This run uses the ASAP7 PDK with modified .lib files. The gates' delay, capacitance and power values were changed, so the results differ from those of the original ASAP7. The other PDK files (.lef, .gds, wire RC) are unchanged.

==> src/rtl/odd_parity_serial_tx.sv <==
// odd_parity_serial_tx: frames a nibble plus its odd-parity bit onto a serial line.
// Frame is start(0), data LSB-first, parity, stop(1); each bit lasts CLKS_PER_BIT clocks.
//
// Ports:
//   clk        system clock, rising edge
//   rst_n      asynchronous active-low reset
//   data_in    nibble to transmit
//   parity_in  odd-parity bit supplied with data_in
//   valid_in   data_in/parity_in valid
//   ready_out  high in IDLE; a transfer is valid_in && ready_out
//   tx_out     registered serial line, idles high
//   busy       a frame is in progress
//   parity_err one-cycle pulse, aligned with the start bit, when parity_in
//              disagrees with the odd parity of data_in
//
// Optional build macro: ODD_PARITY_SELFCHECK_EN enables the parity self-check.
// Without it parity_err is tied low and no check logic exists.
// DATA_W must stay 4 to match the upstream parity generator.

module odd_parity_serial_tx #(
  parameter int DATA_W       = 4,
  parameter int CLKS_PER_BIT = 4
) (
  input  logic              clk,
  input  logic              rst_n,
  input  logic [DATA_W-1:0] data_in,
  input  logic              parity_in,
  input  logic              valid_in,
  output logic              ready_out,
  output logic              tx_out,
  output logic              busy,
  output logic              parity_err
);

  localparam int TW =
    (CLKS_PER_BIT > 1) ? $clog2(CLKS_PER_BIT) : 1;
  localparam int IW = $clog2(DATA_W);

  localparam logic [TW-1:0] TMAX =
    TW'(CLKS_PER_BIT - 1);
  localparam logic [IW-1:0] IMAX =
    IW'(DATA_W - 1);

  typedef enum logic [2:0] {
    S_IDLE,
    S_START,
    S_DATA,
    S_PAR,
    S_STOP
  } state_t;

  state_t            state_q;
  state_t            state_d;
  logic [TW-1:0]     tmr_q;
  logic [TW-1:0]     tmr_d;
  logic [IW-1:0]     idx_q;
  logic [IW-1:0]     idx_d;
  logic [DATA_W-1:0] shreg_q;
  logic [DATA_W-1:0] shreg_d;
  logic              par_q;
  logic              par_d;
  logic              tx_d;
  logic              xfer;
  logic              bit_end;

  assign ready_out = (state_q == S_IDLE);
  assign busy      = (state_q != S_IDLE);
  assign xfer      = valid_in && ready_out;
  assign bit_end   = (tmr_q == TMAX);

  // State register. tx_out is registered from the next-state
  // view so the start bit appears in the cycle after the
  // transfer edge, together with busy.
  always_ff @(posedge clk or negedge rst_n) begin
    if (!rst_n) begin
      state_q <= S_IDLE;
      tmr_q   <= '0;
      idx_q   <= '0;
      shreg_q <= '0;
      par_q   <= 1'b0;
      tx_out  <= 1'b1;
    end else begin
      state_q <= state_d;
      tmr_q   <= tmr_d;
      idx_q   <= idx_d;
      shreg_q <= shreg_d;
      par_q   <= par_d;
      tx_out  <= tx_d;
    end
  end

  // Next-state logic. Inputs are only sampled on a transfer,
  // so X on data_in/parity_in outside a transfer stays out of
  // the state.
  always_comb begin
    state_d = state_q;
    tmr_d   = tmr_q;
    idx_d   = idx_q;
    shreg_d = shreg_q;
    par_d   = par_q;

    if (state_q != S_IDLE) begin
      tmr_d = bit_end ? '0 : tmr_q + TW'(1);
    end

    unique case (state_q)
      S_IDLE: begin
        if (xfer) begin
          state_d = S_START;
          shreg_d = data_in;
          par_d   = parity_in;
          idx_d   = '0;
          tmr_d   = '0;
        end
      end
      S_START: begin
        if (bit_end) begin
          state_d = S_DATA;
        end
      end
      S_DATA: begin
        if (bit_end) begin
          if (idx_q == IMAX) begin
            state_d = S_PAR;
            idx_d   = '0;
          end else begin
            idx_d = idx_q + IW'(1);
          end
        end
      end
      S_PAR: begin
        if (bit_end) begin
          state_d = S_STOP;
        end
      end
      S_STOP: begin
        if (bit_end) begin
          state_d = S_IDLE;
        end
      end
      default: begin
        state_d = S_IDLE;
      end
    endcase
  end

  // Line value for the coming cycle.
  always_comb begin
    tx_d = 1'b1;
    unique case (1'b1)
      (state_d == S_START): tx_d = 1'b0;
      (state_d == S_DATA):  tx_d = shreg_d[idx_d];
      (state_d == S_PAR):   tx_d = par_d;
      default:              tx_d = 1'b1;
    endcase
  end

`ifdef ODD_PARITY_SELFCHECK_EN
  logic perr_q;

  // Registered so the pulse lines up with the start bit.
  always_ff @(posedge clk or negedge rst_n) begin
    if (!rst_n) begin
      perr_q <= 1'b0;
    end else begin
      perr_q <= xfer && ((~^data_in) != parity_in);
    end
  end

  assign parity_err = perr_q;
`else
  assign parity_err = 1'b0;
`endif

endmodule

==> config.mk <==
export PLATFORM = asap7
export DESIGN_NAME = odd_parity_serial_tx
export DESIGN_NICKNAME = d
export VERILOG_FILES = /design/src/rtl/odd_parity_serial_tx.sv
export SDC_FILE = /design/constraint.sdc
export NUM_CORES = 1
export LEC_CHECK = 0
export BUFFER_PORTS_ARGS = -buffer_cell BUFx2_ASAP7_75t_R
export CORE_ASPECT_RATIO = 0.7
export CORE_MARGIN = 2.5
export CORE_UTILIZATION = 25
export CORNER = TC
export CTS_CLUSTER_SIZE = 25
export DETAILED_ROUTE_END_ITERATION = 10
export SYNTH_ARGS = -nofsm -noshare
export SYNTH_HDL_FRONTEND = slang
export SYNTH_SLANG_ARGS = --single-unit
export TC_NLDM_LIB_FILES = /design/modified/asap7sc7p5t_AO_RVT_TT_nldm_211120.lib /design/modified/asap7sc7p5t_INVBUF_RVT_TT_nldm_220122.lib /design/modified/asap7sc7p5t_OA_RVT_TT_nldm_211120.lib /design/modified/asap7sc7p5t_SIMPLE_RVT_TT_nldm_211120.lib /design/modified/asap7sc7p5t_SEQ_RVT_TT_nldm_220123.lib
==> constraint.sdc <==
# times in ps, capacitances in fF
create_clock -name clk -period 980 [get_ports clk]
set_clock_uncertainty 20 [all_clocks]
set_input_delay 245 -clock clk [delete_from_list [all_inputs] [get_ports clk]]
set_output_delay 245 -clock clk [all_outputs]
set_load 3 [all_outputs]
==> asap7_excerpts/config.mk <==
# Excerpt of asap7/config.mk
# A value set with ?= is a default, which the design's own settings replace.
export DONT_USE_CELLS          = *x1p*_ASAP7* *xp*_ASAP7*
export DONT_USE_CELLS          += SDF* ICG*
export IO_PLACER_H             ?= M4
export IO_PLACER_V             ?= M5
export PLACE_DENSITY ?= 0.60
export MIN_ROUTING_LAYER       ?= M2
export MIN_CLK_ROUTING_LAYER   ?= M4
export MAX_ROUTING_LAYER       ?= M7
==> asap7_excerpts/tech.lef <==
# Excerpt of asap7/lef/asap7_tech_1x_201209.lef
LAYER M2
  TYPE ROUTING ;
  DIRECTION HORIZONTAL ;
  WIDTH 0.018 ;
  PITCH 0.045 0.036 ;
END M2
LAYER M3
  TYPE ROUTING ;
  DIRECTION VERTICAL ;
  PITCH 0.036 ;
  WIDTH 0.018 ;
END M3
LAYER M4
  TYPE ROUTING ;
  DIRECTION HORIZONTAL ;
  PITCH 0.048 ;
  WIDTH 0.024 ;
END M4
LAYER M5
  TYPE ROUTING ;
  DIRECTION VERTICAL ;
  PITCH 0.048 ;
  WIDTH 0.024 ;
END M5
LAYER M6
  TYPE ROUTING ;
  DIRECTION HORIZONTAL ;
  PITCH 0.064 ;
  WIDTH 0.032 ;
END M6
LAYER M7
  TYPE ROUTING ;
  DIRECTION VERTICAL ;
  PITCH 0.064 ;
  WIDTH 0.032 ;
  TYPE ROUTING ;
  DIRECTION VERTICAL ;
END M7
# Excerpt of asap7/lef/asap7sc7p5t_28_R_1x_220121a.lef
SITE asap7sc7p5t
  CLASS CORE ;
  SIZE 0.054 BY 0.270 ;
END asap7sc7p5t
==> asap7_excerpts/setRC.tcl <==
# Excerpt of asap7/setRC.tcl
# kohm/um and fF/um, for estimates until the routed wires are extracted.
set_layer_rc -layer M2 -resistance 4.62311E-02 -capacitance 1.84542E-01
set_layer_rc -layer M3 -resistance 3.63251E-02 -capacitance 1.53955E-01
set_layer_rc -layer M4 -resistance 2.03083E-02 -capacitance 1.89434E-01
set_layer_rc -layer M5 -resistance 1.93005E-02 -capacitance 1.71593E-01
set_layer_rc -layer M6 -resistance 1.18619E-02 -capacitance 1.76146E-01
set_layer_rc -layer M7 -resistance 1.25311E-02 -capacitance 1.47030E-01
set_wire_rc -signal -resistance 3.23151E-02 -capacitance 1.73323E-01
set_wire_rc -clock -resistance 5.13971E-02 -capacitance 1.44549E-01
==> asap7_excerpts/modified/cells.lib <==
/* modified .lib (not the original values) */
/* Excerpt of the modified library that the flow read. Cells: for some kinds of gate, the type with
   the most total area after synthesis of the first run. Some cells of the worst setup path after
   layout of the first run are included. Some of that path's arcs have their delay table, with only
   the index points near the path's slews and loads. The other tables are samples, cut to their
   first index points. All files have the units and conditions of the first. Other cells, attributes
   and tables are omitted. */
/* /design/modified/asap7sc7p5t_AO_RVT_TT_nldm_211120.lib (modified) */
library (asap7sc7p5t_AO_RVT_TT_nldm_211120) {
  delay_model : table_lookup;
  capacitive_load_unit (1,ff);
  leakage_power_unit : "1pW";
  time_unit : "1ps";
  voltage_unit : "1V";
  nom_voltage : 0.7;
  lu_table_template (delay_template_7x7_x1) {
    variable_1 : input_net_transition;
    variable_2 : total_output_net_capacitance;
  }
  cell (AO21x1_ASAP7_75t_R) {
    area : 0.08748;
    leakage_power () {
      value : 90.9998;
    }
    pin (Y) {
      direction : output;
      function : "(A1 * A2) + (B)";
      timing () {
        related_pin : "A1";
        timing_sense : positive_unate;
        timing_type : combinational;
        cell_rise (delay_template_7x7_x1) {
          index_1 ("5, 10, 20");
          index_2 ("0.72, 1.44, 2.88");
          values ( \
            "30.4596, 36.438, 47.3015", \
            "32.4835, 38.4591, 49.3125", \
            "36.2013, 42.1831, 53.0587" \
          );
        }
      }
    }
    pin (A1) {
      direction : input;
      capacitance : 0.644989;
    }
    pin (A2) {
      direction : input;
      capacitance : 0.661223;
    }
    pin (B) {
      direction : input;
      capacitance : 0.662055;
    }
  }
}
/* /design/modified/asap7sc7p5t_INVBUF_RVT_TT_nldm_220122.lib (modified) */
library (asap7sc7p5t_INVBUF_RVT_TT_nldm_211120) {
  lu_table_template (delay_template_7x7_x1) {
    variable_1 : input_net_transition;
    variable_2 : total_output_net_capacitance;
  }
  cell (BUFx2_ASAP7_75t_R) {
    area : 0.0729;
    leakage_power () {
      value : 68.213;
    }
    pin (Y) {
      direction : output;
      function : "A";
      timing () {
        related_pin : "A";
        timing_sense : positive_unate;
        timing_type : combinational;
        cell_fall (delay_template_7x7_x1) {
          index_1 ("20, 40");
          index_2 ("1.44, 2.88, 5.76");
          values ( \
            "36.2281, 40.765, 48.6636", \
            "46.0124, 50.8008, 58.8327" \
          );
        }
      }
    }
    pin (A) {
      direction : input;
      capacitance : 0.528936;
    }
  }
  cell (INVx1_ASAP7_75t_R) {
    area : 0.04374;
    leakage_power () {
      value : 37.3459;
    }
    pin (Y) {
      direction : output;
      function : "!A";
      timing () {
        related_pin : "A";
        timing_sense : negative_unate;
        timing_type : combinational;
        cell_fall (delay_template_7x7_x1) {
          index_1 ("40, 80, 160");
          index_2 ("0.72, 1.44");
          values ( \
            "23.6188, 31.7242", \
            "30.8964, 42.2179", \
            "40.0829, 55.6052" \
          );
        }
      }
    }
    pin (A) {
      direction : input;
      capacitance : 0.799707;
    }
  }
}
/* /design/modified/asap7sc7p5t_OA_RVT_TT_nldm_211120.lib (modified) */
library (asap7sc7p5t_OA_RVT_TT_nldm_211120) {
  lu_table_template (delay_template_7x7_x1) {
    variable_1 : input_net_transition;
    variable_2 : total_output_net_capacitance;
  }
  cell (OA21x2_ASAP7_75t_R) {
    area : 0.10206;
    leakage_power () {
      value : 81.7981;
    }
    pin (Y) {
      direction : output;
      function : "(A1 * B) + (A2 * B)";
      timing () {
        related_pin : "A1";
        timing_sense : positive_unate;
        timing_type : combinational;
        cell_rise (delay_template_7x7_x1) {
          index_1 ("5, 10, 20");
          index_2 ("1.44, 2.88");
          values ( \
            "23.5591, 27.6782", \
            "25.2578, 29.3741", \
            "28.9551, 33.009" \
          );
        }
      }
    }
    pin (A1) {
      direction : input;
      capacitance : 0.538043;
    }
    pin (A2) {
      direction : input;
      capacitance : 0.567344;
    }
    pin (B) {
      direction : input;
      capacitance : 0.555474;
    }
  }
}
/* /design/modified/asap7sc7p5t_SIMPLE_RVT_TT_nldm_211120.lib (modified) */
library (asap7sc7p5t_SIMPLE_RVT_TT_nldm_211120) {
  lu_table_template (delay_template_7x7_x1) {
    variable_1 : input_net_transition;
    variable_2 : total_output_net_capacitance;
  }
  power_lut_template (power_template_7x7_x1) {
    variable_1 : input_transition_time;
    variable_2 : total_output_net_capacitance;
  }
  cell (AND2x2_ASAP7_75t_R) {
    area : 0.08748;
    leakage_power () {
      value : 83.8802;
    }
    pin (Y) {
      direction : output;
      function : "(A * B)";
    }
    pin (A) {
      direction : input;
      capacitance : 0.623491;
    }
    pin (B) {
      direction : input;
      capacitance : 0.678955;
    }
  }
  cell (AND3x1_ASAP7_75t_R) {
    area : 0.08748;
    pin (Y) {
      direction : output;
      function : "(A * B * C)";
      timing () {
        related_pin : "B";
        timing_sense : positive_unate;
        timing_type : combinational;
        cell_rise (delay_template_7x7_x1) {
          index_1 ("80, 160, 320");
          index_2 ("1.44, 2.88, 5.76");
          values ( \
            "81.1265, 94.6554, 119.146", \
            "97.7443, 111.495, 136.144", \
            "121.239, 135.628, 160.865" \
          );
        }
      }
    }
    pin (A) {
      direction : input;
      capacitance : 0.760784;
    }
    pin (B) {
      direction : input;
      capacitance : 0.713389;
    }
    pin (C) {
      direction : input;
      capacitance : 0.712454;
    }
  }
  cell (NAND2x1_ASAP7_75t_R) {
    area : 0.08748;
    leakage_power () {
      value : 34.6695;
    }
    pin (Y) {
      direction : output;
      function : "(!A) + (!B)";
      timing () {
        related_pin : "A";
        timing_sense : negative_unate;
        timing_type : combinational;
        cell_rise (delay_template_7x7_x1) {
          index_1 ("5, 10, 20");
          index_2 ("0.72, 1.44");
          values ( \
            "12.8676, 16.5432", \
            "14.9947, 18.791", \
            "19.5309, 23.2556" \
          );
        }
      }
      internal_power () {
        related_pin : "B";
        rise_power (power_template_7x7_x1) {
          index_1 ("5, 10");
          index_2 ("0.72, 1.44, 2.88");
          values ( \
            "0.356767, 0.370959, 0.382453", \
            "0.342731, 0.35385, 0.366712" \
          );
        }
      }
    }
    pin (A) {
      direction : input;
      capacitance : 0.970379;
    }
    pin (B) {
      direction : input;
      capacitance : 0.970524;
    }
  }
  cell (NOR2x2_ASAP7_75t_R) {
    area : 0.1458;
    leakage_power () {
      value : 62.3679;
    }
    pin (Y) {
      direction : output;
      function : "(!A * !B)";
      timing () {
        related_pin : "A";
        timing_sense : negative_unate;
        timing_type : combinational;
        cell_rise (delay_template_7x7_x1) {
          index_1 ("5, 10");
          index_2 ("1.44, 2.88, 5.76");
          values ( \
            "17.6242, 23.0296, 33.6645", \
            "20.4427, 25.883, 36.571" \
          );
        }
      }
    }
    pin (A) {
      direction : input;
      capacitance : 1.83425;
    }
    pin (B) {
      direction : input;
      capacitance : 1.94829;
    }
  }
  cell (OR4x1_ASAP7_75t_R) {
    area : 0.10206;
    leakage_power () {
      value : 68.3967;
    }
    pin (Y) {
      direction : output;
      function : "(A) + (B) + (C) + (D)";
      timing () {
        related_pin : "A";
        timing_sense : positive_unate;
        timing_type : combinational;
        cell_rise (delay_template_7x7_x1) {
          index_1 ("5, 10, 20");
          index_2 ("0.72, 1.44, 2.88");
          values ( \
            "16.3308, 20.0403, 27.0861", \
            "18.3816, 22.0735, 29.1259", \
            "21.9086, 25.6028, 32.6643" \
          );
        }
      }
      internal_power () {
        related_pin : "D";
        rise_power (power_template_7x7_x1) {
          index_1 ("5, 10, 20");
          index_2 ("0.72, 1.44, 2.88");
          values ( \
            "0.160646, 0.167256, 0.173012", \
            "0.155511, 0.161805, 0.167847", \
            "0.14888, 0.153455, 0.158954" \
          );
        }
      }
    }
    pin (A) {
      direction : input;
      capacitance : 0.649831;
    }
    pin (B) {
      direction : input;
      capacitance : 0.601522;
    }
    pin (C) {
      direction : input;
      capacitance : 0.597077;
    }
    pin (D) {
      direction : input;
      capacitance : 0.618283;
    }
  }
  cell (TIEHIx1_ASAP7_75t_R) {
    area : 0.04374;
    leakage_power () {
      value : 0.464721;
    }
    pin (H) {
      direction : output;
      function : "1";
    }
  }
  cell (XNOR2x1_ASAP7_75t_R) {
    area : 0.17496;
    leakage_power () {
      value : 183.555;
    }
    pin (Y) {
      direction : output;
      function : "(A * B) + (!A * !B)";
      timing () {
        related_pin : "A";
        timing_sense : positive_unate;
        timing_type : combinational;
        when : "B";
        cell_rise (delay_template_7x7_x1) {
          index_1 ("5, 10");
          index_2 ("0.72, 1.44, 2.88");
          values ( \
            "39.836, 44.3268, 51.4926", \
            "42.8028, 47.0961, 54.4265" \
          );
        }
      }
    }
    pin (A) {
      direction : input;
      capacitance : 1.61073;
    }
    pin (B) {
      direction : input;
      capacitance : 1.60733;
    }
  }
}
/* /design/modified/asap7sc7p5t_SEQ_RVT_TT_nldm_220123.lib (modified) */
library (asap7sc7p5t_SEQ_RVT_TT_nldm_220123) {
  lu_table_template (delay_template_7x7) {
    variable_1 : input_net_transition;
    variable_2 : total_output_net_capacitance;
  }
  power_lut_template (passive_power_template_7x1) {
    variable_1 : input_transition_time;
  }
  cell (DFFASRHQNx1_ASAP7_75t_R) {
    area : 0.37908;
    leakage_power () {
      value : 115.422;
    }
    pin (QN) {
      direction : output;
      function : "IQN";
      timing () {
        related_pin : "CLK";
        timing_sense : non_unate;
        timing_type : rising_edge;
        cell_rise (delay_template_7x7) {
          index_1 ("20, 40, 80");
          index_2 ("11.52, 23.04");
          values ( \
            "197.463, 280.904", \
            "207.571, 291.298", \
            "221.985, 305.658" \
          );
        }
      }
    }
    pin (CLK) {
      direction : input;
      capacitance : 0.624914;
      internal_power () {
        when : "(!D * !RESETN * !SETN * !QN)";
        rise_power (passive_power_template_7x1) {
          index_1 ("5, 10");
          values ( \
            "0.267014, 0.264108" \
          );
        }
      }
    }
    pin (D) {
      direction : input;
      capacitance : 0.758267;
    }
    pin (RESETN) {
      direction : input;
      capacitance : 0.998717;
    }
    pin (SETN) {
      direction : input;
      capacitance : 1.45726;
    }
    ff (IQN,IQNN) {
      clear : "!SETN";
      clocked_on : "CLK";
      next_state : "!D";
      preset : "!RESETN";
    }
  }
}
# results with the modified .lib
[Yosys cells after proc, flatten, opt, wreduce, memory -nomap -nowiden]
Index checks and enable logic that the tools add are counted.
Word-level totals
  register bits after elaboration: 13
  bits of input ports: 8
  output and inout port bits: 4
  word-level logic and storage cells: 43
Cells by class
  $add $sub $neg: 2
  order comparisons: 1
  equality and inequality tests: 9
  multiplexer cells: 22
  reduce and logical (&&, ||, !) cells: 3
Operators with widths (count)
  3-bit 2-to-1 mux: 6
  3-bit case mux with 5 select lines: 1
  2-bit 2-to-1 mux: 7
  3-bit by 2-bit == test with 1-bit output, second input constant: 4
  4-bit 2-to-1 mux: 2
  3-bit by 1-bit == test with 1-bit output, second input constant: 2
  2-bit by 1-bit adder with 2-bit output, second input constant: 2
  2-bit == test, second input constant: 2
  2-bit case mux with 2 select lines: 1
  3-bit == test, second input constant: 1
  3-bit zero test: 1
  2-bit by 3-bit < comparator with 1-bit output, second input constant: 1
  1-bit 2-to-1 mux: 3
  1-bit case mux with 3 select lines: 1
  3-bit nonzero test: 1
  1-bit binary-select mux with 2-bit select: 1
  1-bit logical AND: 1

[Depth between registers and ports, before layout]
Gate-level depths: netlist of the first run.
  word-level depth: 7
  gate-level depth with buffers: 9
  depth with buffers taken out: 6

[Worst setup path after synthesis of the first run]
No wires, ideal clock.
  path kind: register -> output
  from: register state_q[1]
  to: output port busy
  arrival: 340.6 ps
  required time: 715.0 ps
  setup slack: 374.4 ps
  stages on the path, launching flop included: 5
  cells stage by stage: DFFASRHQNx1 BUFx3 AND3x1 BUFx2 INVx1
On the way
  cells in the longest elaborated chain, start to end: 1
RTL lines
  from (decl): line 52  | state_t state_q;
  from (signal assigned): line 83  | state_q <= state_d;
  3-bit nonzero test: line 67  | assign busy = (state_q != S_IDLE);
  to (decl): line 31  | output logic busy,
No other way between the ends.

[Worst setup path after layout of the first run]
Ends and elaborated chain as after synthesis.

[Use of the excerpt's cells after synthesis of the first run]
Instances and area
  DFFASRHQNx1: count 13, total area 4.928 µm²
  OR4x1: count 6, total area 0.612 µm²
  NAND2x1: count 6, total area 0.525 µm²
  AND2x2: count 5, total area 0.437 µm²
  OA21x2: count 4, total area 0.408 µm²
  INVx1: count 9, total area 0.394 µm²
  AO21x1: count 4, total area 0.350 µm²
  BUFx2: count 4, total area 0.292 µm²
  NOR2x2: count 2, total area 0.292 µm²
  AND3x1: count 3, total area 0.262 µm²
  XNOR2x1: count 1, total area 0.175 µm²
  TIEHIx1: count 1, total area 0.044 µm²
  other types (20): count 32, total area 3.922 µm²
  all cells: count 90, total area 12.641 µm²

[Cell delays on the worst setup path of the routed design of the first run]
Loads are pin plus wire capacitance. Wire resistance can move a delay away from a plain table lookup.
Start of the path
  path kind: register -> output
  launch clock arrival: 71.3 ps
Arc by arc
  DFFASRHQNx1: arc CLK -> QN, transitions rise -> rise, wire delay to the input 0.0 ps, input transition 48.4 ps, load capacitance 11.59 fF, cell delay 210.5 ps, output arrival 281.8 ps
  AND3x1: arc B -> Y, transitions rise -> rise, wire delay to the input 1.4 ps, input transition 210.3 ps, load capacitance 4.27 fF, cell delay 130.8 ps, output arrival 414.0 ps
  INVx1: arc A -> Y, transitions rise -> fall, wire delay to the input 0.3 ps, input transition 94.5 ps, load capacitance 0.73 fF, cell delay 32.7 ps, output arrival 447.0 ps
  BUFx2: arc A -> Y, transitions fall -> fall, wire delay to the input 0.1 ps, input transition 39.3 ps, load capacitance 3.29 fF, cell delay 51.4 ps, output arrival 498.5 ps
At the end point
  arrival: 499.0 ps
  required time: 715.0 ps
  setup slack: 216.0 ps

# results with the modified .lib
==> metrics.cfg, run 1 <==
[place]
place_ws_ps=314.3
gp_congestion=0.4534
io_buffers=10
dp_hpwl_um=188
placed_area_um2=14.22

[routing]
ant_nets=0
wirelength_um=233
drtIter0Drc=20
vias=847
dr.pass1.iters=2
wl_per_cell_um=1.553
vias_per_cell=5.647
drc_errors=0

[worst_setup_path]
slowest_delay_ps=211
cp_cell_sequence=AND3x1 -> INVx1 -> BUFx2
path_class=reg2out
critPathCaptureType=output pin
r2r_start=state_q[1]$_DFF_PN0_
crit_fanout=13
cp-startpoint=state_q[1]$_DFF_PN0_
worstPathArrival_ps=499
start_kind=flop
critPathRequiredTime_ps=715
crit_path_top_delay_cell=DFFASRHQNx1

[power_and_ir_drop]
p_per_area_nw_per_um2=8629
power.leakage_nw=4.721
total_power_mw=0.1251
peakVddDrop_uv=1819

[sta]
rsz0062_at_grt=false
worst_pin_slew_ps=210.3
timing.final.crit_share=0.7796
drv_slew=0
setup_violations=0
finalSetupTns_ps=0
fin_hold_ws_ps=88.79
max_freq_mhz=1309
fin_ws_ps=216.0
relSlewSlack=0.3428
hold_viol=0
layout_min_cycle_time_ps=764.0

[floorplanning]
core_region_area_um2=47.76
io-pin-count=12
rows=21
die_h_um=10.95
start_util=0.2647
die_area_um2=147.8
dieWidth_um=13.50

[clocking]
numCtsBuffers=3
clk_latency_ps=71
tritoncts=built
clk_pin_slew_ps=48
clock_path_buffers=2
cts_post_setup_buffers_inserted=0
cts.sink_count=13
htreeDepth=1
cts_hold_buf=0
cts_resized=0
cts_root_buf=BUFx2

[final_layout]
fin_area_um2=14.49
n_antenna_cell=0
drive_gt1_frac=0.3519
layout_common_cells=BUFx2, DFFASRHQNx1, TIEHIx1
areaGrowthSynthToFinish_pct=14.65
fin_nets=117

[synthesis]
synth_cell_types=32
synthFlopType=DFFASRHQNx1
avgSynthCellArea_um2=0.1405
syn_inst=90
ys_ff_latch=13
synth-seq-area-share=0.3899
ys.warnings.count=1
syn-cell-area_um2=12.64
ys_async_sr_fraction=1.000

[grt]
grt_pass1_vias=771
grt_pass1_wl_um=365
grtUsageTotal=0.01945
globalRouteOverflowTotal=0
grt_start_max_net_pins=14

[min_path]
min_from=par_q$_DFF_PN0_
min_path_type=reg2reg

[status]
outcome=completed

[flow_run]
maxCapViolations=0

[flip-flops by register name, summed over array words and instances, names as in the netlist]
name	flops
tx_out	1
state_q	3
idx_q	2
shreg_q	4
tmr_q	2
par_q	1
[stage by stage]
stage	util	std cells
detailed placement	0.2976	146
global route	0.3034	150
floorplan	-	102
CTS	0.3034	150
finish	0.3034	150
global placement	0.2976	146
[path summary, 6_finish.rpt]
path / to / slack, ps / depth (start not counted)
setup reg to reg: tx_out$_DFF_PN1_ / 332 / 6
setup / recovery: busy / 216 / 3
hold / removal: par_q$_DFF_PN0_ / 89 / 2
min in group asynchronous: shreg_q[2]$_DFF_PN0_ / 134 / 1
max in group asynchronous: tx_out$_DFF_PN1_ / 712 / 1
hold reg to reg: par_q$_DFF_PN0_ / 89 / 2
[cell families (layout without fill, tap and decap cells)]
group	count (synthesis)	in the layout	synth area share
flip-flops	13	13	0.3899
AO/OA/AOI/OAI	23	23	0.2134
XOR/XNOR	2	2	0.02653
other	2	14	0.006920
AND/OR/NAND/NOR	33	33	0.2607
buffers and inverters	17	23	0.1027
[synth_stat cells (all sizes together), types with 3 or more instances]
master,n,share of area
OA21,4,0.032
NOR2,3,0.030
DFFASRHQN,13,0.39
BUF,8,0.072
AO21,5,0.036
AND2,7,0.058
OR3,4,0.028
AOI21,3,0.028
OA211,3,0.028
AND3,3,0.021
INV,9,0.031
OAI21,3,0.028
OR4,6,0.048
NAND2,7,0.053
[power by group]
part | switching (mW) | total, mW | internal, mW
combinational | 0.0321 | 0.0743 | 0.0421
clock | 0.00678 | 0.0121 | 0.00532
sequential | 0.0121 | 0.0387 | 0.0266
total | 0.0511 | 0.125 | 0.0740
[worst max-delay path, delay by kind of cell (launching register included)]
family                 cells  cell delay (ps)
DFF                        1              211
and+or+nand+nor            1              131
buffers and inverters      2               84
[area by class of cell]
class / count / area, um^2
Sequential cell: 13 / 4.928
Tap cell: 42 / 1.225
Clock buffer: 3 / 0.2187
Clock inverter: 1 / 0.05832
Fill cell: 221 / 33.27
Multi-Input combinational cell: 58 / 6.328
Inverter: 9 / 0.3937
Tie cell: 14 / 0.6124
Timing Repair Buffer: 10 / 0.7290
[layer usage]
layer  track usage  wire, um  vias up
M7               0         0        -
M3         0.03277       103       54
M2         0.04071        85      459
M4         0.01727        35        8
M6               0         0        0
M5        0.005700         9        0
M1               -         -      326
Note: power is estimated with default switching activity, not from simulation.
==> run 2: changes to the inputs <==
==> constraint.sdc (replaced) <==
# times in ps, capacitances in fF
create_clock -name clk -period 685 [get_ports clk]
set_clock_uncertainty 20 [all_clocks]
set_input_delay 171.25 -clock clk [delete_from_list [all_inputs] [get_ports clk]]
set_output_delay 171.25 -clock clk [all_outputs]
set_load 3 [all_outputs]
# results with the modified .lib
==> run 2 against run 1 <==
Effect of this change:
- via count rose by 2.1%
- clock power rose by 75%
- setup slack got worse by 180 ps
- highest routed layer unchanged
==> metrics.cfg, run 2 (synthesis results as in run 1) <==
[status]
outcome=completed

[clocking]
cts.sink_count=13  ; unchanged
htreeDepth=1  ; unchanged
cts_post_setup_buffers_inserted=0  ; unchanged
cts_resized=0  ; unchanged
cts_root_buf=BUFx2
numCtsBuffers=3  ; unchanged
clock_path_buffers=2  ; unchanged
cts_hold_buf=0  ; unchanged
clk_latency_ps=69  ; -2 ps
tritoncts=built
clk_pin_slew_ps=44  ; -4 ps

[worst_setup_path]
critPathCaptureType=output pin
start_kind=flop
crit_fanout=7  ; -6
critPathRequiredTime_ps=494  ; -221 ps
reg2reg_depth=6  ; unchanged
worstPathArrival_ps=458  ; -41 ps
path_class=reg2out

[grt]
globalRouteOverflowTotal=0  ; unchanged
grt_start_max_net_pins=14  ; unchanged
grt_pass1_wl_um=384  ; +5.2%
grtUsageTotal=0.02028  ; +0.0008362
grt_pass1_vias=788  ; +2.2%

[routing]
wl_m2_um=101  ; +19%
vias_per_cell=5.728  ; +1.4%
m3_length_um=100  ; -2.9%
dr.pass1.iters=2  ; unchanged
wl_per_cell_um=1.570  ; +1.0%
drtIter0Drc=17  ; -15%
dr.max_layer_used=M5
ant_nets=0  ; unchanged
drc_errors=0  ; unchanged
wirelength_um=237  ; +1.7%
vias=865  ; +2.1%
route.m4.wl_um=26  ; -26%

[final_layout]
reg_top3=shreg_q: 4 flops, state_q: 3 flops
fin_nets=118  ; +0.85%
areaGrowthSynthToFinish_pct=15.80
largest_reg_flops=4  ; unchanged
final_util=0.3065  ; +0.003052
regMostFlops=shreg_q
drive_gt1_frac=0.3578  ; +0.005946
layout_common_cells=BUFx2, DFFASRHQNx1, TIEHIx1
n_antenna_cell=0  ; unchanged
fin_area_um2=14.64  ; +1.0%
layout.cells.non_filler=151  ; +0.67%

[floorplanning]
dieWidth_um=13.50  ; unchanged
start_util=0.2647  ; unchanged
core_region_area_um2=47.76  ; unchanged
die_area_um2=147.8  ; unchanged
rows=21  ; unchanged
die_h_um=10.95  ; unchanged
io-pin-count=12  ; unchanged

[power_and_ir_drop]
peakVddDrop_uv=2208  ; +21%
power.leakage_nw=4.815  ; +2.0%
p_per_area_nw_per_um2=12600  ; +46%
p_int_mw=0.1120  ; +51%
seqPwrFrac=0.293  ; -0.016
pwr-share-clk=0.115  ; +0.018
switchingPower_mw=0.07236  ; +42%
pwr-share-comb=0.592  ; -0.002
total_power_mw=0.1844  ; +47%
switching_share=0.3925  ; -0.01583

[place]
placed_area_um2=14.30  ; +0.62%
dp.cells=147  ; +0.68%
dp_hpwl_um=191.1  ; +1.6%
gp_congestion=0.4900  ; +8.1%
io_buffers=10  ; unchanged

[sta]
layout_min_cycle_time_ps=649.7
relSlewSlack=0.5035  ; +0.1607
hold_viol=0  ; unchanged
drv_slew=0  ; unchanged
setup_violations=0  ; unchanged
finalSetupTns_ps=0  ; unchanged
worst_pin_slew_ps=158.9  ; -51.43 ps
rsz0062_at_grt=false
timing.final.crit_share=0.9485
max_freq_mhz=1539

[min_path]
min_path_type=in2async

[flow_run]
maxCapViolations=0  ; unchanged

==> run 2: area by class of cell <==
type	instances	area, um^2
Fill cell	239	33.13
Multi-Input combinational cell	58	6.328
Sequential cell	13	4.928
Tap cell	42	1.225
Timing Repair Buffer	11	0.8165
Tie cell	14	0.6124
Inverter	9	0.3937
Clock buffer	4	0.3353
==> run 2: path summary, 6_finish.rpt <==
| path | from | end | slack, ps |
|---|---|---|---|
| setup / recovery | state_q[2]$_DFF_PN0_ | busy | 35 |
| hold / removal | rst_n | shreg_q[0]$_DFF_PN0_ | 64 |
| setup reg to reg | state_q[1]$_DFF_PN0_ | tx_out$_DFF_PN1_ | 81 |
| hold reg to reg | par_q$_DFF_PN0_ | par_q$_DFF_PN0_ | 88 |
| max in group asynchronous | rst_n | tx_out$_DFF_PN1_ | 486 |
| min in group clk | par_q$_DFF_PN0_ | par_q$_DFF_PN0_ | 88 |
==> run 2: power groups by stage <==
stage	clock network (mW)	registers [mW]	logic [mW]
2_1_floorplan	0	0.0474	0.117
3_3_place_gp	0	0.0548	0.109
3_5_place_dp	0	0.0550	0.109
4_1_cts	0.0219	0.0541	0.110
5_1_grt	0.0226	0.0551	0.114
6_report	0.0212	0.0540	0.109
==> run 2: worst max-delay path, cell delays in order (launching register included) <==
cell and delay (ps):
DFFASRHQNx1 179, AND3x1 128, INVx1 30, BUFx2 50
==> run 2: metal layers <==
metal | vias up | track usage
M4 | 10 | 0.01565
M6 | 0 | 0
M1 | 328 | -
M5 | 0 | 0.005700
M7 | - | 0
M2 | 480 | 0.04544
M3 | 47 | 0.03358
==> run 2: metrics by stage <==
stage | hold WS (ps) | worst slack, ps
floorplan | 94.07 | 153.2
global placement | 91.73 | 109.8
detailed placement | 91.74 | 99.57
CTS | 62.39 | 30.78
global route | 60.37 | 12.84
finish | 63.97 | 35.26
